[src/rtl/errinj_pkg.sv]
// Shared types and default widths for the error-injection scheduler.
package errinj_pkg;

  localparam int unsigned ERRINJ_CTRL_W = 16;
  localparam int unsigned ERRINJ_CNT_W  = 16;
  localparam int unsigned ERRINJ_PASS_W = 8;

  localparam logic [ERRINJ_CTRL_W-1:0] ERRINJ_NO_SITE = '0;

  typedef enum logic [2:0] {
    ST_IDLE,
    ST_ARM,
    ST_INJECT,
    ST_GAP,
    ST_DONE
  } errinj_state_t;

  // A repeat count of zero still runs one pass.
  function automatic logic [ERRINJ_PASS_W-1:0] errinj_repeat_eff(
    input logic [ERRINJ_PASS_W-1:0] rep
  );
    return (rep == '0) ? ERRINJ_PASS_W'(1) : rep;
  endfunction

endpackage

[src/rtl/errinj_down_counter.sv]
// Loadable down counter with a zero flag; time-shared between dwell and gap.
module errinj_down_counter #(
  parameter int unsigned W = 16
) (
  input  logic         i_clk,
  input  logic         i_rst,
  input  logic         i_load,
  input  logic [W-1:0] i_load_val,
  input  logic         i_dec,
  output logic         o_zero_c
);

  logic [W-1:0] r_cnt;

  always_ff @(posedge i_clk or posedge i_rst) begin
    if (i_rst) begin
      r_cnt <= '0;
    end else if (i_load) begin
      r_cnt <= i_load_val;
    end else if (i_dec && (r_cnt != '0)) begin
      r_cnt <= r_cnt - W'(1);
    end
  end

  assign o_zero_c = (r_cnt == '0);

endmodule

[src/rtl/error_injection_scheduler.sv]
// Walks a range of error-site codes onto the err_en/err_ctrl broadcast bus.
// Optional build macro ERRINJ_TRIGGER_EN adds a trig input that gates ARM.
module error_injection_scheduler
  import errinj_pkg::*;
#(
  parameter int unsigned CTRL_W = ERRINJ_CTRL_W,
  parameter int unsigned CNT_W  = ERRINJ_CNT_W
) (
  input  logic                     clk,
  input  logic                     rst,
  input  logic                     start,
  input  logic                     abort,
`ifdef ERRINJ_TRIGGER_EN
  input  logic                     trig,
`endif
  input  logic [CTRL_W-1:0]        cfg_first,
  input  logic [CTRL_W-1:0]        cfg_last,
  input  logic [CNT_W-1:0]         cfg_dwell,
  input  logic [CNT_W-1:0]         cfg_gap,
  input  logic [ERRINJ_PASS_W-1:0] cfg_repeat,
  output logic                     busy,
  output logic                     done,
  output logic                     cfg_bad,
  output logic [ERRINJ_PASS_W-1:0] pass_cnt,
  output logic                     err_en,
  output logic [CTRL_W-1:0]        err_ctrl
);

  localparam logic [CTRL_W-1:0] NO_SITE = CTRL_W'(ERRINJ_NO_SITE);
  localparam int unsigned       PCMP_W  = ERRINJ_PASS_W + 1;

  errinj_state_t              r_state;
  logic [CTRL_W-1:0]          r_first;
  logic [CTRL_W-1:0]          r_last;
  logic [CNT_W-1:0]           r_dwell;
  logic [CNT_W-1:0]           r_gap;
  logic [ERRINJ_PASS_W-1:0]   r_repeat;
  logic [CTRL_W-1:0]          r_code;
  logic [ERRINJ_PASS_W-1:0]   r_pass;
  logic                       r_busy;
  logic                       r_done;
  logic                       r_cfg_bad;
  logic                       r_err_en;
  logic [CTRL_W-1:0]          r_err_ctrl;

  logic                       w_cfg_bad_c;
  logic                       w_arm_go;
  logic [CNT_W-1:0]           w_dwell_m1;
  logic [CNT_W-1:0]           w_gap_m1;
  logic                       w_cnt_load;
  logic [CNT_W-1:0]           w_cnt_val;
  logic                       w_cnt_dec;
  logic                       w_cnt_zero;
  logic                       w_at_last;
  logic                       w_more_pass;
  logic [CTRL_W-1:0]          w_code_inc;
  errinj_state_t              w_adv_state;
  logic [CTRL_W-1:0]          w_adv_code;
  logic [ERRINJ_PASS_W-1:0]   w_adv_pass;
  logic [CTRL_W-1:0]          w_adv_ctrl;

  assign w_cfg_bad_c = (cfg_first == '0) || (cfg_first > cfg_last);

`ifdef ERRINJ_TRIGGER_EN
  assign w_arm_go = trig;
`else
  assign w_arm_go = 1'b1;
`endif

  // Counter preloads are one less than the cycle count; it exits on zero.
  assign w_dwell_m1 = (r_dwell == '0) ? '0 : (r_dwell - CNT_W'(1));
  assign w_gap_m1   = r_gap - CNT_W'(1);

  always_comb begin
    w_cnt_load = 1'b0;
    w_cnt_val  = w_dwell_m1;
    w_cnt_dec  = 1'b0;
    case (r_state)
      ST_ARM: w_cnt_load = 1'b1;
      ST_INJECT: begin
        if (w_cnt_zero) begin
          w_cnt_load = (r_gap != '0);
          w_cnt_val  = w_gap_m1;
        end else begin
          w_cnt_dec = 1'b1;
        end
      end
      ST_GAP: w_cnt_dec = !w_cnt_zero;
      default: ;
    endcase
  end

  errinj_down_counter #(
    .W (CNT_W)
  ) u_cnt (
    .i_clk      (clk),
    .i_rst      (rst),
    .i_load     (w_cnt_load),
    .i_load_val (w_cnt_val),
    .i_dec      (w_cnt_dec),
    .o_zero_c   (w_cnt_zero)
  );

  // Compare against last before incrementing so the top code never wraps.
  assign w_at_last   = (r_code == r_last);
  assign w_more_pass = ((PCMP_W'(r_pass) + PCMP_W'(1)) < PCMP_W'(errinj_repeat_eff(r_repeat)));
  assign w_code_inc  = r_code + CTRL_W'(1);

  always_comb begin
    w_adv_state = ST_DONE;
    w_adv_code  = r_code;
    w_adv_pass  = r_pass;
    if (!w_at_last) begin
      w_adv_state = ST_ARM;
      w_adv_code  = w_code_inc;
    end else if (w_more_pass) begin
      w_adv_state = ST_ARM;
      w_adv_code  = r_first;
      w_adv_pass  = r_pass + ERRINJ_PASS_W'(1);
    end
    w_adv_ctrl = (w_adv_state == ST_ARM) ? w_adv_code : NO_SITE;
  end

  always_ff @(posedge clk or posedge rst) begin
    if (rst) begin
      r_state    <= ST_IDLE;
      r_first    <= '0;
      r_last     <= '0;
      r_dwell    <= '0;
      r_gap      <= '0;
      r_repeat   <= '0;
      r_code     <= '0;
      r_pass     <= '0;
      r_busy     <= 1'b0;
      r_done     <= 1'b0;
      r_cfg_bad  <= 1'b0;
      r_err_en   <= 1'b0;
      r_err_ctrl <= NO_SITE;
    end else begin
      r_done <= 1'b0;
      if (abort) begin
        r_state    <= ST_IDLE;
        r_busy     <= 1'b0;
        r_err_en   <= 1'b0;
        r_err_ctrl <= NO_SITE;
      end else begin
        case (r_state)
          ST_IDLE: begin
            r_err_en   <= 1'b0;
            r_err_ctrl <= NO_SITE;
            if (start) begin
              r_first   <= cfg_first;
              r_last    <= cfg_last;
              r_dwell   <= cfg_dwell;
              r_gap     <= cfg_gap;
              r_repeat  <= cfg_repeat;
              r_code    <= cfg_first;
              r_pass    <= '0;
              r_busy    <= 1'b1;
              r_cfg_bad <= w_cfg_bad_c;
              if (w_cfg_bad_c) begin
                r_state <= ST_DONE;
              end else begin
                r_state    <= ST_ARM;
                r_err_ctrl <= cfg_first;
              end
            end
          end
          ST_ARM: begin
            if (w_arm_go) begin
              r_state  <= ST_INJECT;
              r_err_en <= 1'b1;
            end
          end
          ST_INJECT: begin
            if (w_cnt_zero) begin
              r_err_en <= 1'b0;
              if (r_gap != '0) begin
                r_state    <= ST_GAP;
                r_err_ctrl <= NO_SITE;
              end else begin
                r_state    <= w_adv_state;
                r_code     <= w_adv_code;
                r_pass     <= w_adv_pass;
                r_err_ctrl <= w_adv_ctrl;
              end
            end
          end
          ST_GAP: begin
            if (w_cnt_zero) begin
              r_state    <= w_adv_state;
              r_code     <= w_adv_code;
              r_pass     <= w_adv_pass;
              r_err_ctrl <= w_adv_ctrl;
            end
          end
          ST_DONE: begin
            r_state <= ST_IDLE;
            r_busy  <= 1'b0;
            r_done  <= 1'b1;
          end
          default: begin
            r_state    <= ST_IDLE;
            r_busy     <= 1'b0;
            r_err_en   <= 1'b0;
            r_err_ctrl <= NO_SITE;
          end
        endcase
      end
    end
  end

  assign busy     = r_busy;
  assign done     = r_done;
  assign cfg_bad  = r_cfg_bad;
  assign pass_cnt = r_pass;
  assign err_en   = r_err_en;
  assign err_ctrl = r_err_ctrl;

endmodule
[config.mk]
export PLATFORM = asap7
export DESIGN_NAME = error_injection_scheduler
export DESIGN_NICKNAME = d
export VERILOG_FILES = /design/src/rtl/errinj_pkg.sv /design/src/rtl/errinj_down_counter.sv /design/src/rtl/error_injection_scheduler.sv
export SDC_FILE = /design/constraint.sdc
export NUM_CORES = 1
export LEC_CHECK = 0
export ABC_AREA = 1
export ABC_CLOCK_PERIOD_IN_PS = 500
export BUFFER_PORTS_ARGS = -buffer_cell BUFx2_ASAP7_75t_R
export CAP_MARGIN = 0
export CORE_ASPECT_RATIO = 0.75
export CORE_MARGIN = 1.2
export CORE_UTILIZATION = 35
export CORNER = BC
export CTS_CLUSTER_DIAMETER = 5
export DETAILED_ROUTE_END_ITERATION = 10
export PLACE_DENSITY = 0.59
export SLEW_MARGIN = 20
export SYNTH_ARGS = -nofsm -noshare
export SYNTH_HDL_FRONTEND = slang
export SYNTH_SLANG_ARGS = --single-unit
export TNS_END_PERCENT = 10
[constraint.sdc]
# times in ps, capacitances in fF
create_clock -name clk -period 500 [get_ports clk]
set_input_delay 25 -clock clk [delete_from_list [all_inputs] [get_ports clk]]
set_output_delay 25 -clock clk [all_outputs]
set_load 2 [all_outputs]
[asap7_excerpts/config.mk]
# Some lines of asap7/config.mk
# The design's config.mk overrides what is set with ?=.
export DONT_USE_CELLS          = *x1p*_ASAP7* *xp*_ASAP7*
export DONT_USE_CELLS          += SDF* ICG*
export MIN_ROUTING_LAYER       ?= M2
export MIN_CLK_ROUTING_LAYER   ?= M4
export MAX_ROUTING_LAYER       ?= M7
[asap7_excerpts/tech.lef]
# Some lines of asap7/lef/asap7_tech_1x_201209.lef
LAYER M2
  TYPE ROUTING ;
  DIRECTION HORIZONTAL ;
  WIDTH 0.018 ;
  PITCH 0.045 0.036 ;
END M2
LAYER M3
  TYPE ROUTING ;
  DIRECTION VERTICAL ;
  PITCH 0.036 ;
  WIDTH 0.018 ;
END M3
LAYER M4
  TYPE ROUTING ;
  DIRECTION HORIZONTAL ;
  PITCH 0.048 ;
  WIDTH 0.024 ;
END M4
LAYER M5
  TYPE ROUTING ;
  DIRECTION VERTICAL ;
  PITCH 0.048 ;
  WIDTH 0.024 ;
END M5
LAYER M6
  TYPE ROUTING ;
  DIRECTION HORIZONTAL ;
  PITCH 0.064 ;
  WIDTH 0.032 ;
END M6
LAYER M7
  TYPE ROUTING ;
  DIRECTION VERTICAL ;
  PITCH 0.064 ;
  WIDTH 0.032 ;
  TYPE ROUTING ;
  DIRECTION VERTICAL ;
END M7
# Some lines of asap7/lef/asap7sc7p5t_28_R_1x_220121a.lef
SITE asap7sc7p5t
  CLASS CORE ;
  SIZE 0.054 BY 0.270 ;
END asap7sc7p5t
[asap7_excerpts/setRC.tcl]
# Some lines of asap7/setRC.tcl
# Resistance in kohm and capacitance in fF, per um of wire. Final timing uses extracted values instead.
set_layer_rc -layer M2 -resistance 4.62311E-02 -capacitance 1.84542E-01
set_layer_rc -layer M3 -resistance 3.63251E-02 -capacitance 1.53955E-01
set_layer_rc -layer M4 -resistance 2.03083E-02 -capacitance 1.89434E-01
set_layer_rc -layer M5 -resistance 1.93005E-02 -capacitance 1.71593E-01
set_layer_rc -layer M6 -resistance 1.18619E-02 -capacitance 1.76146E-01
set_layer_rc -layer M7 -resistance 1.25311E-02 -capacitance 1.47030E-01
set_wire_rc -signal -resistance 3.23151E-02 -capacitance 1.73323E-01
set_wire_rc -clock -resistance 5.13971E-02 -capacitance 1.44549E-01
[asap7_excerpts/cells.lib]
/* Parts of the Liberty data used for synthesis and timing (excerpt, values as in the source). It
   holds, for a selection of cell families, the type with the most instances after synthesis of run
   1. Some cells of the worst setup path after layout of run 1 are included. Some of that path's
   arcs have their delay table, with only the index points near the path's slews and loads. The
   other tables are samples, cut to their first index points. All files have the units and
   conditions of the first. Everything else is left out. */
/* asap7/lib/NLDM/asap7sc7p5t_AO_RVT_FF_nldm_211120.lib.gz */
library (asap7sc7p5t_AO_RVT_FF_nldm_211120) {
  delay_model : table_lookup;
  capacitive_load_unit (1,ff);
  leakage_power_unit : "1pW";
  time_unit : "1ps";
  voltage_unit : "1V";
  nom_temperature : 0;
  nom_voltage : 0.77;
  operating_conditions (PVT_0P77V_0C) {
    process : 1;
    temperature : 0;
    voltage : 0.77;
  }
  lu_table_template (delay_template_7x7_x1) {
    variable_1 : input_net_transition;
    variable_2 : total_output_net_capacitance;
  }
  cell (AO21x1_ASAP7_75t_R) {
    area : 0.08748;
    leakage_power () {
      value : 82.0151;
    }
    pin (Y) {
      direction : output;
      function : "(A1 * A2) + (B)";
    }
    pin (A1) {
      direction : input;
      capacitance : 0.620008;
      rise_capacitance : 0.620008;
      fall_capacitance : 0.611597;
    }
    pin (A2) {
      direction : input;
      capacitance : 0.634173;
      rise_capacitance : 0.634173;
      fall_capacitance : 0.634001;
    }
    pin (B) {
      direction : input;
      capacitance : 0.634463;
      rise_capacitance : 0.626818;
      fall_capacitance : 0.634463;
    }
  }
  cell (AOI21x1_ASAP7_75t_R) {
    area : 0.11664;
    pin (Y) {
      direction : output;
      function : "(!A1 * !B) + (!A2 * !B)";
      timing () {
        related_pin : "A1";
        timing_sense : negative_unate;
        timing_type : combinational;
        cell_fall (delay_template_7x7_x1) {
          index_1 ("10, 20, 40, 80, 160, 320");
          index_2 ("0.72, 1.44");
          values ( \
            "7.69023, 9.24866", \
            "9.59539, 11.6772", \
            "11.9973, 14.7353", \
            "15.0136, 18.5546", \
            "18.8144, 23.2146", \
            "23.1971, 29.0165" \
          );
        }
      }
    }
    pin (A1) {
      direction : input;
      capacitance : 1.23979;
      rise_capacitance : 1.22328;
      fall_capacitance : 1.23979;
    }
    pin (A2) {
      direction : input;
      capacitance : 1.08977;
      rise_capacitance : 1.08884;
      fall_capacitance : 1.08977;
    }
    pin (B) {
      direction : input;
      capacitance : 1.24162;
      rise_capacitance : 1.24162;
      fall_capacitance : 1.23913;
    }
  }
}
/* asap7/lib/NLDM/asap7sc7p5t_INVBUF_RVT_FF_nldm_220122.lib.gz */
library (asap7sc7p5t_INVBUF_RVT_FF_nldm_211120) {
  lu_table_template (delay_template_7x7_x1) {
    variable_1 : input_net_transition;
    variable_2 : total_output_net_capacitance;
  }
  cell (BUFx3_ASAP7_75t_R) {
    area : 0.08748;
    pin (Y) {
      direction : output;
      function : "A";
      timing () {
        related_pin : "A";
        timing_sense : positive_unate;
        timing_type : combinational;
        cell_fall (delay_template_7x7_x1) {
          index_1 ("10, 20, 40");
          index_2 ("5.76, 11.52, 23.04, 46.08");
          values ( \
            "18.1104, 22.91, 31.9999, 49.9048", \
            "21.196, 26.0084, 35.091, 52.977", \
            "26.0286, 30.9357, 40.0614, 57.9568" \
          );
        }
      }
    }
    pin (A) {
      direction : input;
      capacitance : 0.693513;
      rise_capacitance : 0.693366;
      fall_capacitance : 0.693513;
    }
  }
  cell (INVx1_ASAP7_75t_R) {
    area : 0.04374;
    leakage_power () {
      value : 32.6162;
    }
    pin (Y) {
      direction : output;
      function : "!A";
    }
    pin (A) {
      direction : input;
      capacitance : 0.683716;
      rise_capacitance : 0.683678;
      fall_capacitance : 0.683716;
    }
  }
  cell (INVx3_ASAP7_75t_R) {
    area : 0.0729;
    pin (Y) {
      direction : output;
      function : "!A";
      timing () {
        related_pin : "A";
        timing_sense : negative_unate;
        timing_type : combinational;
        cell_rise (delay_template_7x7_x1) {
          index_1 ("40, 80, 160");
          index_2 ("1.44, 2.88, 5.76");
          values ( \
            "9.57215, 12.661, 17.4437", \
            "12.9264, 17.0005, 23.4641", \
            "17.9092, 23.2924, 31.8372" \
          );
        }
      }
    }
    pin (A) {
      direction : input;
      capacitance : 1.95945;
      rise_capacitance : 1.95867;
      fall_capacitance : 1.95945;
    }
  }
}
/* asap7/lib/NLDM/asap7sc7p5t_OA_RVT_FF_nldm_211120.lib.gz */
library (asap7sc7p5t_OA_RVT_FF_nldm_211120) {
  lu_table_template (delay_template_7x7_x1) {
    variable_1 : input_net_transition;
    variable_2 : total_output_net_capacitance;
  }
  cell (OAI21x1_ASAP7_75t_R) {
    area : 0.11664;
    pin (Y) {
      direction : output;
      function : "(!A1 * !A2) + (!B)";
      timing () {
        related_pin : "A2";
        timing_sense : negative_unate;
        timing_type : combinational;
        cell_fall (delay_template_7x7_x1) {
          index_1 ("10, 20, 40, 80");
          index_2 ("0.72, 1.44, 2.88, 5.76, 11.52");
          values ( \
            "7.03989, 8.62288, 11.5487, 17.3292, 28.7951", \
            "8.36556, 10.1542, 13.3661, 19.3591, 30.8321", \
            "10.1684, 12.3779, 16.1787, 22.8269, 34.9538", \
            "12.2802, 15.118, 19.957, 28.0669, 41.8763" \
          );
        }
      }
    }
    pin (A1) {
      direction : input;
      capacitance : 1.23921;
      rise_capacitance : 1.23921;
      fall_capacitance : 1.22492;
    }
    pin (A2) {
      direction : input;
      capacitance : 1.07892;
      rise_capacitance : 1.07761;
      fall_capacitance : 1.07892;
    }
    pin (B) {
      direction : input;
      capacitance : 1.37889;
      rise_capacitance : 1.37827;
      fall_capacitance : 1.37889;
    }
  }
}
/* asap7/lib/NLDM/asap7sc7p5t_SIMPLE_RVT_FF_nldm_211120.lib.gz */
library (asap7sc7p5t_SIMPLE_RVT_FF_nldm_250407) {
  lu_table_template (delay_template_7x7) {
    variable_1 : input_net_transition;
    variable_2 : total_output_net_capacitance;
  }
  power_lut_template (power_template_7x7) {
    variable_1 : input_transition_time;
    variable_2 : total_output_net_capacitance;
  }
  cell (NAND2x1_ASAP7_75t_R) {
    area : 0.08748;
    cell_leakage_power : 73.0228;
    leakage_power () {
      value : 73.0228;
    }
    pin (Y) {
      direction : output;
      function : "(!A) + (!B)";
      internal_power () {
        related_pin : "B";
        rise_power (power_template_7x7) {
          index_1 ("5, 10");
          index_2 ("0.72, 1.44, 2.88");
          values ( \
            "0.258992, 0.283162, 0.305277", \
            "0.236216, 0.257186, 0.281577" \
          );
        }
      }
    }
    pin (A) {
      direction : input;
      capacitance : 1.07898;
      rise_capacitance : 1.07898;
      fall_capacitance : 1.04531;
    }
    pin (B) {
      direction : input;
      capacitance : 1.08055;
      rise_capacitance : 1.07894;
      fall_capacitance : 1.08055;
    }
  }
  cell (NAND2x2_ASAP7_75t_R) {
    area : 0.1458;
    pin (Y) {
      direction : output;
      function : "(!A) + (!B)";
      timing () {
        related_pin : "B";
        timing_sense : negative_unate;
        timing_type : combinational;
        cell_fall (delay_template_7x7) {
          index_1 ("5, 10, 20");
          index_2 ("2.88, 5.76");
          values ( \
            "6.74077, 9.7204", \
            "8.18775, 11.2237", \
            "10.1078, 13.9841" \
          );
        }
      }
    }
    pin (A) {
      direction : input;
      capacitance : 2.09909;
      rise_capacitance : 2.09909;
      fall_capacitance : 2.03619;
    }
    pin (B) {
      direction : input;
      capacitance : 2.22176;
      rise_capacitance : 2.21795;
      fall_capacitance : 2.22176;
    }
  }
  cell (NOR2x1_ASAP7_75t_R) {
    area : 0.08748;
    cell_leakage_power : 45.8729;
    leakage_power () {
      value : 45.8729;
    }
    pin (Y) {
      direction : output;
      function : "(!A * !B)";
    }
    pin (A) {
      direction : input;
      capacitance : 1.08944;
      rise_capacitance : 1.05275;
      fall_capacitance : 1.08944;
    }
    pin (B) {
      direction : input;
      capacitance : 1.10419;
      rise_capacitance : 1.10419;
      fall_capacitance : 1.10223;
    }
  }
  cell (NOR2x2_ASAP7_75t_R) {
    area : 0.1458;
    pin (Y) {
      direction : output;
      function : "(!A * !B)";
      timing () {
        related_pin : "A";
        timing_sense : negative_unate;
        timing_type : combinational;
        cell_fall (delay_template_7x7) {
          index_1 ("40, 80");
          index_2 ("2.88, 5.76, 11.52");
          values ( \
            "16.8085, 21.8272, 29.9906", \
            "21.8517, 28.4557, 39.1611" \
          );
        }
      }
    }
    pin (A) {
      direction : input;
      capacitance : 2.10831;
      rise_capacitance : 2.03878;
      fall_capacitance : 2.10831;
    }
    pin (B) {
      direction : input;
      capacitance : 2.22658;
      rise_capacitance : 2.22658;
      fall_capacitance : 2.22236;
    }
  }
}
/* asap7/lib/NLDM/asap7sc7p5t_SEQ_RVT_FF_nldm_220123.lib */
library (asap7sc7p5t_SEQ_RVT_FF_nldm_220123) {
  power_lut_template (passive_power_template_7x1) {
    variable_1 : input_transition_time;
  }
  cell (DFFASRHQNx1_ASAP7_75t_R) {
    area : 0.37908;
    leakage_power () {
      value : 190.671;
    }
    pin (QN) {
      direction : output;
      function : "IQN";
    }
    pin (CLK) {
      direction : input;
      capacitance : 0.503152;
      rise_capacitance : 0.503152;
      fall_capacitance : 0.502958;
      internal_power () {
        when : "(!D * !RESETN * !SETN * !QN)";
        rise_power (passive_power_template_7x1) {
          index_1 ("5, 10, 20");
          values ( \
            "0.3345, 0.32966, 0.324972" \
          );
        }
      }
    }
    pin (D) {
      direction : input;
      capacitance : 0.623429;
      rise_capacitance : 0.623429;
      fall_capacitance : 0.620511;
    }
    pin (RESETN) {
      direction : input;
      capacitance : 0.802909;
      rise_capacitance : 0.802909;
      fall_capacitance : 0.800303;
    }
    pin (SETN) {
      direction : input;
      capacitance : 1.16446;
      rise_capacitance : 1.16211;
      fall_capacitance : 1.16446;
    }
    ff (IQN,IQNN) {
      clear : "!SETN";
      clocked_on : "CLK";
      next_state : "!D";
      preset : "!RESETN";
    }
  }
}
## Word-level counts from Yosys, hierarchy flattened

Cells that the tools add are included.

- Output and inout port bits: 28
- Memories kept: 0
- Logic and storage cells: 109
- RAM bits: 0
- Memory bits (read-only): 0
- Latch bits: 0
- Flip-flop bits (word level): 135
- Input port bits: 76

- Equal/unequal tests: 16
- Div/mod/pow operators: 0
- Reduce and logical (&&, ||, !) cells: 21
- Bitwise logic cells: 1
- Magnitude comparators: 2
- Multiply operators: 0
- Multiplexer cells: 49
- $add $sub $neg: 6
- Shift-type cells: 0

Operators with widths:

| operator | count |
|---|---|
| 2-to-1 mux 16 bit | 18 |
| case mux 16 bit (4 select lines) | 1 |
| 2-to-1 mux 8 bit | 7 |
| logical NOT 16 bit | 3 |
| case mux 16 bit (3 select lines) | 1 |
| subtractor 16 x 1 -> 16 bit (second input constant) | 3 |
| nonzero test 16 bit | 2 |
| 2-to-1 mux 3 bit | 8 |
| case mux 8 bit (3 select lines) | 1 |
| adder 16 x 1 -> 16 bit (second input constant) | 1 |
| == test 16 bit | 1 |
| > comparator 16 bit | 1 |
| case mux 3 bit (4 select lines) | 1 |
| adder 8 x 1 -> 9 bit (second input constant) | 1 |
| < comparator 9 x 8 -> 1 bit | 1 |
| != test 3 bit (second input constant) | 3 |
| AND reduction 3 bit | 3 |
| adder 8 x 1 -> 8 bit (second input constant) | 1 |
| logical NOT 8 bit | 1 |
| 2-to-1 mux 1 bit | 8 |
| != test 2 bit (second input constant) | 4 |
| == test 3 x 1 -> 1 bit (second input constant) | 2 |
| == test 3 x 2 -> 1 bit (second input constant) | 2 |
| != test 2 x 1 -> 1 bit (second input constant) | 3 |
| 14 further kinds | 18 |

## Longest topological paths before layout

Gate-level depths: netlist of run 1.

- Depth after elaboration: 11
- Mapped depth: 17
- Mapped depth without buffers: 15

## By module

From an unflattened synthesis of run 1, not the netlist that was laid out.

- Cells, all modules: 1147
- Area total of the unflattened synthesis: 146.821 µm²

Modules (own cells, without submodules):

| module | seq. area each (µm²) | area an instance (µm²) | cells each | instances |
|---|---|---|---|---|
| error_injection_scheduler | 45.111 | 125.155 | 979 | 1 |
| errinj_down_counter | 6.065 | 21.666 | 168 | 1 |

## Worst setup path before layout of run 1

No wires, ideal clock.

- Path type: reg2reg
- From: register r_pass[0], in the netlist pass_cnt[0]
- To: register r_err_ctrl[9], in the netlist err_ctrl[9]
- Arrival time: 304.1 ps
- Path buffers: 1
- Library setup time: 15.4 ps
- Clock period less this slack: 319.6 ps
- Stages on the path, launching flop included: 16
- Setup slack: 180.4 ps
- Data required time: 484.6 ps
- Path through: DFFASRHQNx1 -> NOR2x2 -> NAND2x2 -> NOR2x2 -> NAND2x2 -> OAI21x1 -> NAND2x2 -> OAI21x1 -> AOI21x1 -> AOI21x1 -> INVx3 -> NAND2x2 -> NOR2x2 -> BUFx12f -> AOI21x1 -> OAI21x1

- Longest elaborated chain between the ends: 10
- Elaborated cells on any way between the ends: 13
- Those cells by class: 1 x add/sub; 1 x order compare; 1 x eq/ne; 10 x mux

RTL lines:

| what | RTL line | text |
|---|---|---|
| start: declaration | error_injection_scheduler.sv:39 | `logic [ERRINJ_PASS_W-1:0] r_pass;` |
| start signal: assignment | error_injection_scheduler.sv:184 | `r_pass <= w_adv_pass;` |
| start signal: assignment | error_injection_scheduler.sv:193 | `r_pass <= w_adv_pass;` |
| adder 8 x 1 -> 9 bit (*) | error_injection_scheduler.sv:106 | `assign w_more_pass = ((PCMP_W'(r_pass) + PCMP_W'(1)) < PCMP_W'(errinj_repeat_eff(r_repeat)));` |
| < comparator 9 x 8 -> 1 bit (*) | error_injection_scheduler.sv:106 |  |
| 2-to-1 mux 3 bit | error_injection_scheduler.sv:116 | `end else if (w_more_pass) begin` |
| 2-to-1 mux 3 bit | error_injection_scheduler.sv:113 | `if (!w_at_last) begin` |
| == test 3 x 1 -> 1 bit | error_injection_scheduler.sv:121 | `w_adv_ctrl = (w_adv_state == ST_ARM) ? w_adv_code : NO_SITE;` |
| 2-to-1 mux 16 bit (*) | error_injection_scheduler.sv:121 |  |
| 2-to-1 mux 16 bit | error_injection_scheduler.sv:178 | `if (r_gap != '0) begin` |
| 2-to-1 mux 16 bit | error_injection_scheduler.sv:176 | `if (w_cnt_zero) begin` |
| case mux 16 bit (4 select lines) (*) | error_injection_scheduler.sv:147 | `case (r_state)` |
| 2-to-1 mux 16 bit (*) | error_injection_scheduler.sv:141 | `if (abort) begin` |
| end signal: assignment | error_injection_scheduler.sv:165 | `r_err_ctrl <= cfg_first;` |
| end signal: assignment | error_injection_scheduler.sv:185 | `r_err_ctrl <= w_adv_ctrl;` |
| end signal: assignment | error_injection_scheduler.sv:194 | `r_err_ctrl <= w_adv_ctrl;` |
| end: declaration | error_injection_scheduler.sv:44 | `logic [CTRL_W-1:0] r_err_ctrl;` |

Every way passes the cells marked *; elsewhere a longest branch is shown, timed or not. The select of a mux whose other input is x is not followed.
A chain may end at the register's enable or synchronous reset.

## Worst setup path after layout of run 1

- From: register r_pass[0], in the netlist pass_cnt[0]
- To: register r_err_ctrl[11], in the netlist err_ctrl[11]

Same word-level chain as after synthesis.

## The excerpt's cells in the synthesized netlist of run 1

Cells by type:

| cell type | count | area (µm²) |
|---|---|---|
| NAND2x1 | 167 | 14.609 |
| NOR2x1 | 142 | 12.422 |
| DFFASRHQNx1 | 135 | 51.176 |
| INVx1 | 128 | 5.599 |
| AO21x1 | 123 | 10.760 |
| OAI21x1 | 95 | 11.081 |
| AOI21x1 | 53 | 6.182 |
| BUFx3 | 6 | 0.525 |
| NAND2x2 | 5 | 0.729 |
| NOR2x2 | 4 | 0.583 |
| INVx3 | 1 | 0.073 |
| types not in the excerpt (21) | 248 | 29.510 |
| all cells | 1107 | 143.248 |

## Cell delays on the worst setup path of the routed design of run 1

Extracted parasitics: loads include the wires, and delays are computed at the effective capacitance, not at the whole load.

- Path type: reg2reg
- Launch clock arrival: 57.0 ps

Arc by arc:

| cell type | timing arc | edges | wire delay to the input (ps) | slew at the input (ps) | fanout | load capacitance (fF) | arc delay (ps) |
|---|---|---|---|---|---|---|---|
| DFFASRHQNx1 | CLK to QN | rise to rise | 0.0 | 9.4 | 6 | 6.84 | 60.2 |
| NOR2x2 | A to Y | rise to fall | 0.5 | 51.3 | 4 | 7.51 | 26.1 |
| NAND2x2 | B to Y | fall to rise | 0.5 | 32.7 | 1 | 2.59 | 14.8 |
| NOR2x2 | B to Y | rise to fall | 0.4 | 17.9 | 4 | 5.94 | 15.1 |
| NAND2x2 | B to Y | fall to rise | 0.3 | 26.5 | 4 | 4.83 | 17.5 |
| OAI21x1 | A2 to Y | rise to fall | 0.3 | 24.1 | 1 | 2.09 | 12.1 |
| NAND2x2 | A to Y | fall to rise | 0.2 | 19.2 | 2 | 2.27 | 13.3 |
| OAI21x1 | A2 to Y | rise to fall | 0.1 | 14.4 | 9 | 9.82 | 25.4 |
| AOI21x1 | B to Y | fall to rise | 0.6 | 50.9 | 3 | 4.03 | 28.5 |
| AOI21x1 | A1 to Y | rise to fall | 0.3 | 37.6 | 1 | 0.76 | 11.9 |
| BUFx3 | A to Y | fall to fall | 0.0 | 16.5 | 14 | 19.56 | 27.1 |
| INVx3 | A to Y | fall to rise | 8.2 | 46.6 | 2 | 3.53 | 14.4 |
| NAND2x2 | B to Y | rise to fall | 0.2 | 17.8 | 2 | 3.10 | 9.9 |
| NOR2x2 | B to Y | fall to rise | 0.2 | 19.0 | 16 | 24.65 | 35.2 |
| AOI21x1 | A1 to Y | rise to fall | 12.3 | 90.4 | 1 | 1.35 | 18.6 |
| OAI21x1 | A2 to Y | fall to rise | 0.2 | 24.2 | 1 | 0.68 | 11.0 |

- Arrival time: 422.7 ps
- Data required time: 541.8 ps
- Setup slack: 119.0 ps

==> summary.md, run 1 <==
| Metric | Value |
|---|---|
| Largest net degree at the start of global routing | `between 100 and 150` |
| Warnings, synthesis | `1` |
| Total GRT Usage | `0.0796` |
| WL final | `around 3300 µm` |
| Drt pass-1 iters | `4` |
| Diodes inserted | `0` |
| Top cell by count, worst path | `NAND2x2` |
| Xor-xnor portion of the synthesized cell area | `0.0605` |
| Final TNS setup | `0 ps` |
| FF+latch area | `51.2 µm²` |
| Setup violations, final | `0` |
| List of most frequent post-synthesis cells | `NAND2x1 (167), NOR2x1 (142), DFFASRHQNx1 (135), INVx1 (128), AO21x1 (123)` |
| LEAKAGE | `about 0.095 µW` |
| Initial core utilization | `0.356` |
| Multi-input gate area | `around 83 µm²` |
| Worst-margin pin slew | `around 210 ps` |
| Final instance area | `about 180 µm²` |
| Tmin final | `381 ps` |
| Total CTS buffers | `17` |
| Unrepaired setup endpoints after global routing | `no` |
| Seq/Total Area, Yosys | `0.357` |
| Crit Path Max Fanout | `16` |
| Post-synth ARST share | `1.00` |
| Power share of the clock group | `0.207` |
| Top-area cell type share of the netlist area | `0.357` |
| Relative slew slack | `0.332` |
| Routed vias | `10700` |
| Post-Place Cell Area | `about 160 µm²` |
| Critical path launch point type | `flip-flop` |
| Synth top area cells | `DFFASRHQNx1 (36%), NAND2x1 (10%), NOR2x1 (8.7%)` |
| Post-Synthesis Cells | `~1100` |
| Status | `finished clean` |
| Reg clk slew, reported paths | `between 9 and 10 ps` |
| Port buffer count | `about 100` |
| Critical Path, Cell by Cell | `NOR2x2, NAND2x2, NOR2x2, NAND2x2, OAI21x1, NAND2x2, OAI21x1, AOI21x1, AOI21x1, BUFx3, INVx3, NAND2x2, NOR2x2, AOI21x1, OAI21x1` |
| Nets | `between 1500 and 2000` |
| Slowest stage cell, crit path | `DFFASRHQNx1` |
| Number of global-route vias before repair | `between 9000 and 10000` |
| Clock skew | `roughly 14 ps` |
| Synthesized-area fraction occupied by adder cells | `0.00550` |
| Cell variety after synth | `32` |
| Comb power frac | `0.506` |
| Pint | `around 1700 µW` |
| Hold Path Class | `in -> reg` |
| Sink Count | `about 140` |
| Cts repair resizes | `0` |
| CP peak stage delay | `around 60 ps` |
| Mapped cell area | `about 140 µm²` |
| Fmax | `between 2 and 3 GHz` |
| Final slew viol count | `0` |
| Num rows | `between 60 and 70` |
| Routed Antenna Nets | `0` |
| I/O pin count | `between 100 and 150` |
| Vias per cell | `around 6.4` |
| Clock Root Buffer | `BUFx8` |
| DIE AREA | `a little over 500 µm²` |
| Buffer and inverter count on the worst path | `2` |
| CTS tree | `built` |
| Ratio of cells with drive above 1 in the final layout | `0.300` |
| Initial drt markers | `200` |
| Synth area leader | `DFFASRHQNx1` |
| Die span in x | `between 20 and 30 µm` |
| Largest family of logic cells by synthesized area | `simple AND/OR/NAND/NOR gates` |
| WS Path Type | `reg -> reg` |
| Switching power | `approximately 1200 µW` |
| Fillers | `2104` |
| Clock buffer depth | `2` |
| GP Congestion | `approximately 0.56` |
| CP Capture Type | `flip-flop` |
| CP top delay family | `simple AND/OR/NAND/NOR gates` |
| DRC Markers | `0` |
| Most common cell in the netlist | `NAND2x1` |
| Synth Flop Type | `DFFASRHQNx1` |
| Hold Vio Cnt, Final | `0` |
| VDD IR max | `0.00470 V` |
| Post-DP HPWL | `2360 µm` |
| Later-pin clock latency in the skew report | `~67 ps` |
| DR WL/cell | `1.97 µm` |
| Seq cells post-synth | `around 140` |
| Compound-gate portion of the synthesized area | `0.209` |
| Global-route wire length before repair | `5160 µm` |
| Final hold slack | `between 2 and 3 ps` |
| Seq pwr share | `0.288` |
| Max_cap viols | `0` |
| Critical Path RT | `542 ps` |
| Post-synthesis simple-gate area fraction | `0.301` |
| Layout Utilization | `0.446` |
| Core area | `~400 µm²` |
| DIE HEIGHT | `19.9 µm` |
| Syn_area_per_cell | `approximately 0.13 µm²` |
| PwrDens | `roughly 16000 mW/mm²` |
| CP arrival | `about 420 ps` |
| CTS H-Tree Depth | `4` |
| Switching portion of total power | `0.405` |
| Fin crit share | `0.762` |
| Gr ovfl total | `0` |
| P&R area growth vs syn | `25.2%` |
==> cells in the final DEF, fill, tap and decap left out, types with 29 or more instances in the layout <==
| master | count |
|---|---|
| TIEHIx1 | 135 |
| AOI21x1 | 53 |
| OAI21x1 | 95 |
| DFFASRHQNx1 | 135 |
| NOR2x1 | 142 |
| NAND2x1 | 167 |
| AO21x1 | 123 |
| NOR3x1 | 29 |
| BUFx2 | 303 |
| AND3x1 | 32 |
| INVx1 | 127 |
==> path summary, 6_finish.rpt <==
path	startpoint	endpoint	slack [ps]	depth (start not counted)
worst min-delay path	cfg_first[4]	r_first[4]	3	4
worst min register to register	pass_cnt[7]	pass_cnt[7]	43	1
min in group asynchronous	rst	r_dwell[13]	11	5
worst max register to register	pass_cnt[0]	err_ctrl[11]	119	15
max in group asynchronous	rst	r_repeat[4]	415	5
worst max-delay path	pass_cnt[0]	err_ctrl[11]	119	15
==> sequential cells by signal, indices dropped and copies added, names as in the netlist <==
register / count
r_dwell: 16
r_state: 3
done: 1
r_last: 16
r_first: 16
u_cnt.r_cnt: 16
cfg_bad: 1
r_code: 16
err_en: 1
r_repeat: 8
busy: 1
r_gap: 16
pass_cnt: 8
err_ctrl: 16
==> routing by layer <==
metal  up-vias  track usage  wire [µm]
M1        4257            -          -
M2        5960        0.204       1490
M3         408        0.145       1490
M4          79       0.0206        223
M5           0       0.0201         89
M6           0            0          0
M7           -            0          0
==> logic make-up (layout without fill, tap and decap cells) <==
family,count (synthesis),count (layout)
buf+inv,179,473
other cells,1,135
flops,135,135
simple gates,446,446
xor+xnor,54,54
fa+ha+maj,6,6
compound gates,286,286
==> power by group through the flow <==
stage               Combinational [µW]  Clock (µW)  Sequential, µW
detailed placement                1360           0             836
finish                            1460         596             830
floorplan                         1240           0             804
CTS                               1460         602             832
global placement                  1350           0             836
global route                      1530         622             844
==> worst reg2reg max path, stage by stage, from the launching register on <==
cell and delay, ps:
DFFASRHQNx1 60, NOR2x2 27, NAND2x2 15, NOR2x2 16, NAND2x2 18, OAI21x1 12
NAND2x2 14, OAI21x1 26, AOI21x1 29, AOI21x1 12, BUFx3 27, INVx3 23
NAND2x2 10, NOR2x2 35, AOI21x1 31, OAI21x1 11
==> metrics by stage <==
step                total power [µW]  std cells  worst slack, ps
global placement                2190       1435              134
floorplan                       2050       1241              180
CTS                             2890       1656              121
detailed placement              2200       1435              125
finish                          2880       1663              119
global route                    3000       1663              101
==> final cells by class <==
cell class | instances | share of cell area
Clock buffer | 28 | 0.0393
Clock inverter | 4 | 0.00187
Inverter | 132 | 0.0328
Multi-Input combinational cell | 792 | 0.460
Sequential cell | 135 | 0.285
Tap cell | 128 | 0.0208
Tie cell | 135 | 0.0329
Timing Repair Buffer | 309 | 0.127
==> repair_timing <==
item / in CTS / in global routing
hold buffers: 189 / 7
setup buffers: 0 / 0
endpoints found under the hold margin: 100 / 7
(Power assumes the default switching activity.)
==> inputs of run 2 (changes only) <==
- ABC_CLOCK_PERIOD_IN_PS: 500 -> 360
- clock period: 500 -> 360 ps (I/O delays scaled with it)
==> run 2 against run 1 <==
Cell count up 2.3%; combinational power up 45%; critical path depth decreased by 2; critical path type unchanged; critical endpoint is now u_cnt.r_cnt[8].
==> summary.md, run 2 (synthesis gave the netlist of run 1 again) <==
| Metric | Value |
|---|---|
| Status | `finished clean` |
| CP top delay family | `simple AND/OR/NAND/NOR gates` |
| CP peak stage delay | `53 ps` |
| PwrDens | `22400 mW/mm²` |
| Critical path launch point type | `flip-flop` |
| Hold Vio Cnt, Final | `0` |
| DIE AREA | `~510 µm²` |
| Setup slack, reg-to-reg | `between 20 and 30 ps` |
| I/O pin count | `104` |
| Fin crit share | `0.929` |
| Seq pwr share | `0.282` |
| Switching power | `between 1500 and 2000 µW` |
| Routed vias | `between 10000 and 15000` |
| P&R area growth vs syn | `27.3%` |
| Total GRT Usage | `0.0802` |
| Critical Path RT | `slightly above 400 ps` |
| Setup violations, final | `0` |
| Top cell by count, worst path | `NAND2x1` |
| Die span in x | `about 26 µm` |
| Sink Count | `roughly 140` |
| Core area | `just over 400 µm²` |
| Ratio of cells with drive above 1 in the final layout | `0.317` |
| CTS H-Tree Depth | `4` |
| Diodes inserted | `0` |
| Crit Path Max Fanout | `16` |
| Comb power frac | `0.520` |
| Final instance area | `between 150 and 200 µm²` |
| Hold Path Class | `in -> async` |
| Pint | `~2400 µW` |
| Switching portion of total power | `0.407` |
| Critical R2R Launch | `r_gap[4]` |
| Worst-margin pin slew | `~150 ps` |
| Clock Root Buffer | `BUFx8` |
| Post-Place Cells | `approximately 1400` |
| Critical Path, Cell by Cell | `AND2x2, AND3x1, NAND2x1, NOR3x1, NAND3x1, INVx1, NAND2x1, OAI21x1, OAI21x1, BUFx3, NOR2x1, NAND2x1, NAND2x1` |
| Vias per cell | `roughly 6.5` |
| Final TNS setup | `0 ps` |
| Non-filler cells, final | `about 1700` |
| Later-pin clock latency in the skew report | `around 62 ps` |
| Final slew viol count | `0` |
| Cts repair resizes | `0` |
| Tmin final | `about 330 ps` |
| Hold Buf Count CTS | `220` |
| Slowest stage cell, crit path | `DFFASRHQNx1` |
| LEAKAGE | `roughly 0.097 µW` |
| Number of global-route vias before repair | `10400` |
| DRC Markers | `0` |
| Routed Antenna Nets | `0` |
| Total CTS buffers | `17` |
| M2 usage | `0.204` |
| DIE HEIGHT | `between 15 and 20 µm` |
| Initial core utilization | `0.356` |
| Power share of the clock group | `0.198` |
| Fmax | `between 2 and 3 GHz` |
| VDD IR max | `0.00561 V` |
| Layout Utilization | `0.453` |
| Post-Place Cell Area | `159 µm²` |
| Crit. Startpoint | `r_gap[4]` |
| Relative slew slack | `0.523` |
| Clock skew | `6.20 ps` |
| Gr busiest metal | `M2` |
| CP Capture Type | `flip-flop` |
| Gr ovfl total | `0` |
| Reg clk slew, reported paths | `11 ps` |
| Drt pass-1 iters | `2` |
| Post-DP HPWL | `about 2400 µm` |
| M3 usage | `0.149` |
| Initial drt markers | `180` |
| Nets | `between 1500 and 2000` |
| M4 usage | `0.0215` |
| Clock buffer depth | `2` |
| Power Total | `approximately 4100 µW` |
| Buffer and inverter count on the worst path | `2` |
| Unrepaired setup endpoints after global routing | `no` |
| Most frequent cells in the layout | `BUFx2 (324), NAND2x1 (167), NOR2x1 (142)` |
| Max_cap viols | `0` |
| Most common cell after layout, fill and taps aside | `BUFx2` |
| WS Path Type | `reg -> reg` |
| Port buffer count | `103` |
| CTS tree | `built` |
| GP Congestion | `approximately 0.56` |
| # Post-CTS Setup Buffers | `0` |
| CP arrival | `387 ps` |
| Largest net degree at the start of global routing | `between 50 and 60` |
| WL final | `roughly 3300 µm` |
| DR WL/cell | `between 1.5 and 2 µm` |
| Num rows | `64` |
| Global-route wire length before repair | `approximately 5200 µm` |
[run 2: final timing paths]
path	endpoint	depth (start not counted)
max	u_cnt.r_cnt[8]	13
min reg2reg	pass_cnt[7]	1
min	r_dwell[13]	4
max in group asynchronous	pass_cnt[3]	5
max reg2reg	u_cnt.r_cnt[8]	13
min in group clk	r_state[0]	5
[run 2: through the flow]
| stage | worst slack, ps | hold WS (ps) |
|---|---|---|
| 3_3_place_gp | 37.1 | 31.9 |
| 5_1_grt | 9.71 | 1.24 |
| 2_1_floorplan | 40.4 | 13.3 |
| 4_1_cts | 27.3 | 0.180 |
| 3_5_place_dp | 33.1 | 31.8 |
| 6_report | 25.6 | 1.99 |
[run 2: worst min-delay path, cell delays in order]
cell and delay [ps]:
BUFx2 10, BUFx2 12, BUFx2 13, INVx3 36
[run 2: final cells by class]
class,count,area (µm²)
Fill cell,2122,220
Multi-Input combinational cell,792,82.6
Sequential cell,135,51.2
Timing Repair Buffer,347,25.8
Clock buffer,23,6.43
Tie cell,135,5.90
Inverter,132,5.88
Tap cell,128,3.73
Clock inverter,9,0.758
[run 2: power by group through the flow]
stage / Clock [µW] / Combinational, µW / Sequential, µW
after floorplan: 0 / 1730 / 1120
after CTS: 816 / 2120 / 1150
after detailed placement: 0 / 1910 / 1160
final: 807 / 2120 / 1150
after global placement: 0 / 1900 / 1160
after global routing: 836 / 2230 / 1170
[run 2: layer usage]
| metal | vias to the layer above | wire [µm] |
|---|---|---|
| M4 | 86 | 234 |
| M3 | 469 | 1490 |
| M7 | - | 0 |
| M2 | 6172 | 1490 |
| M1 | 4334 | - |
| M6 | 0 | 0 |
| M5 | 0 | 86 |
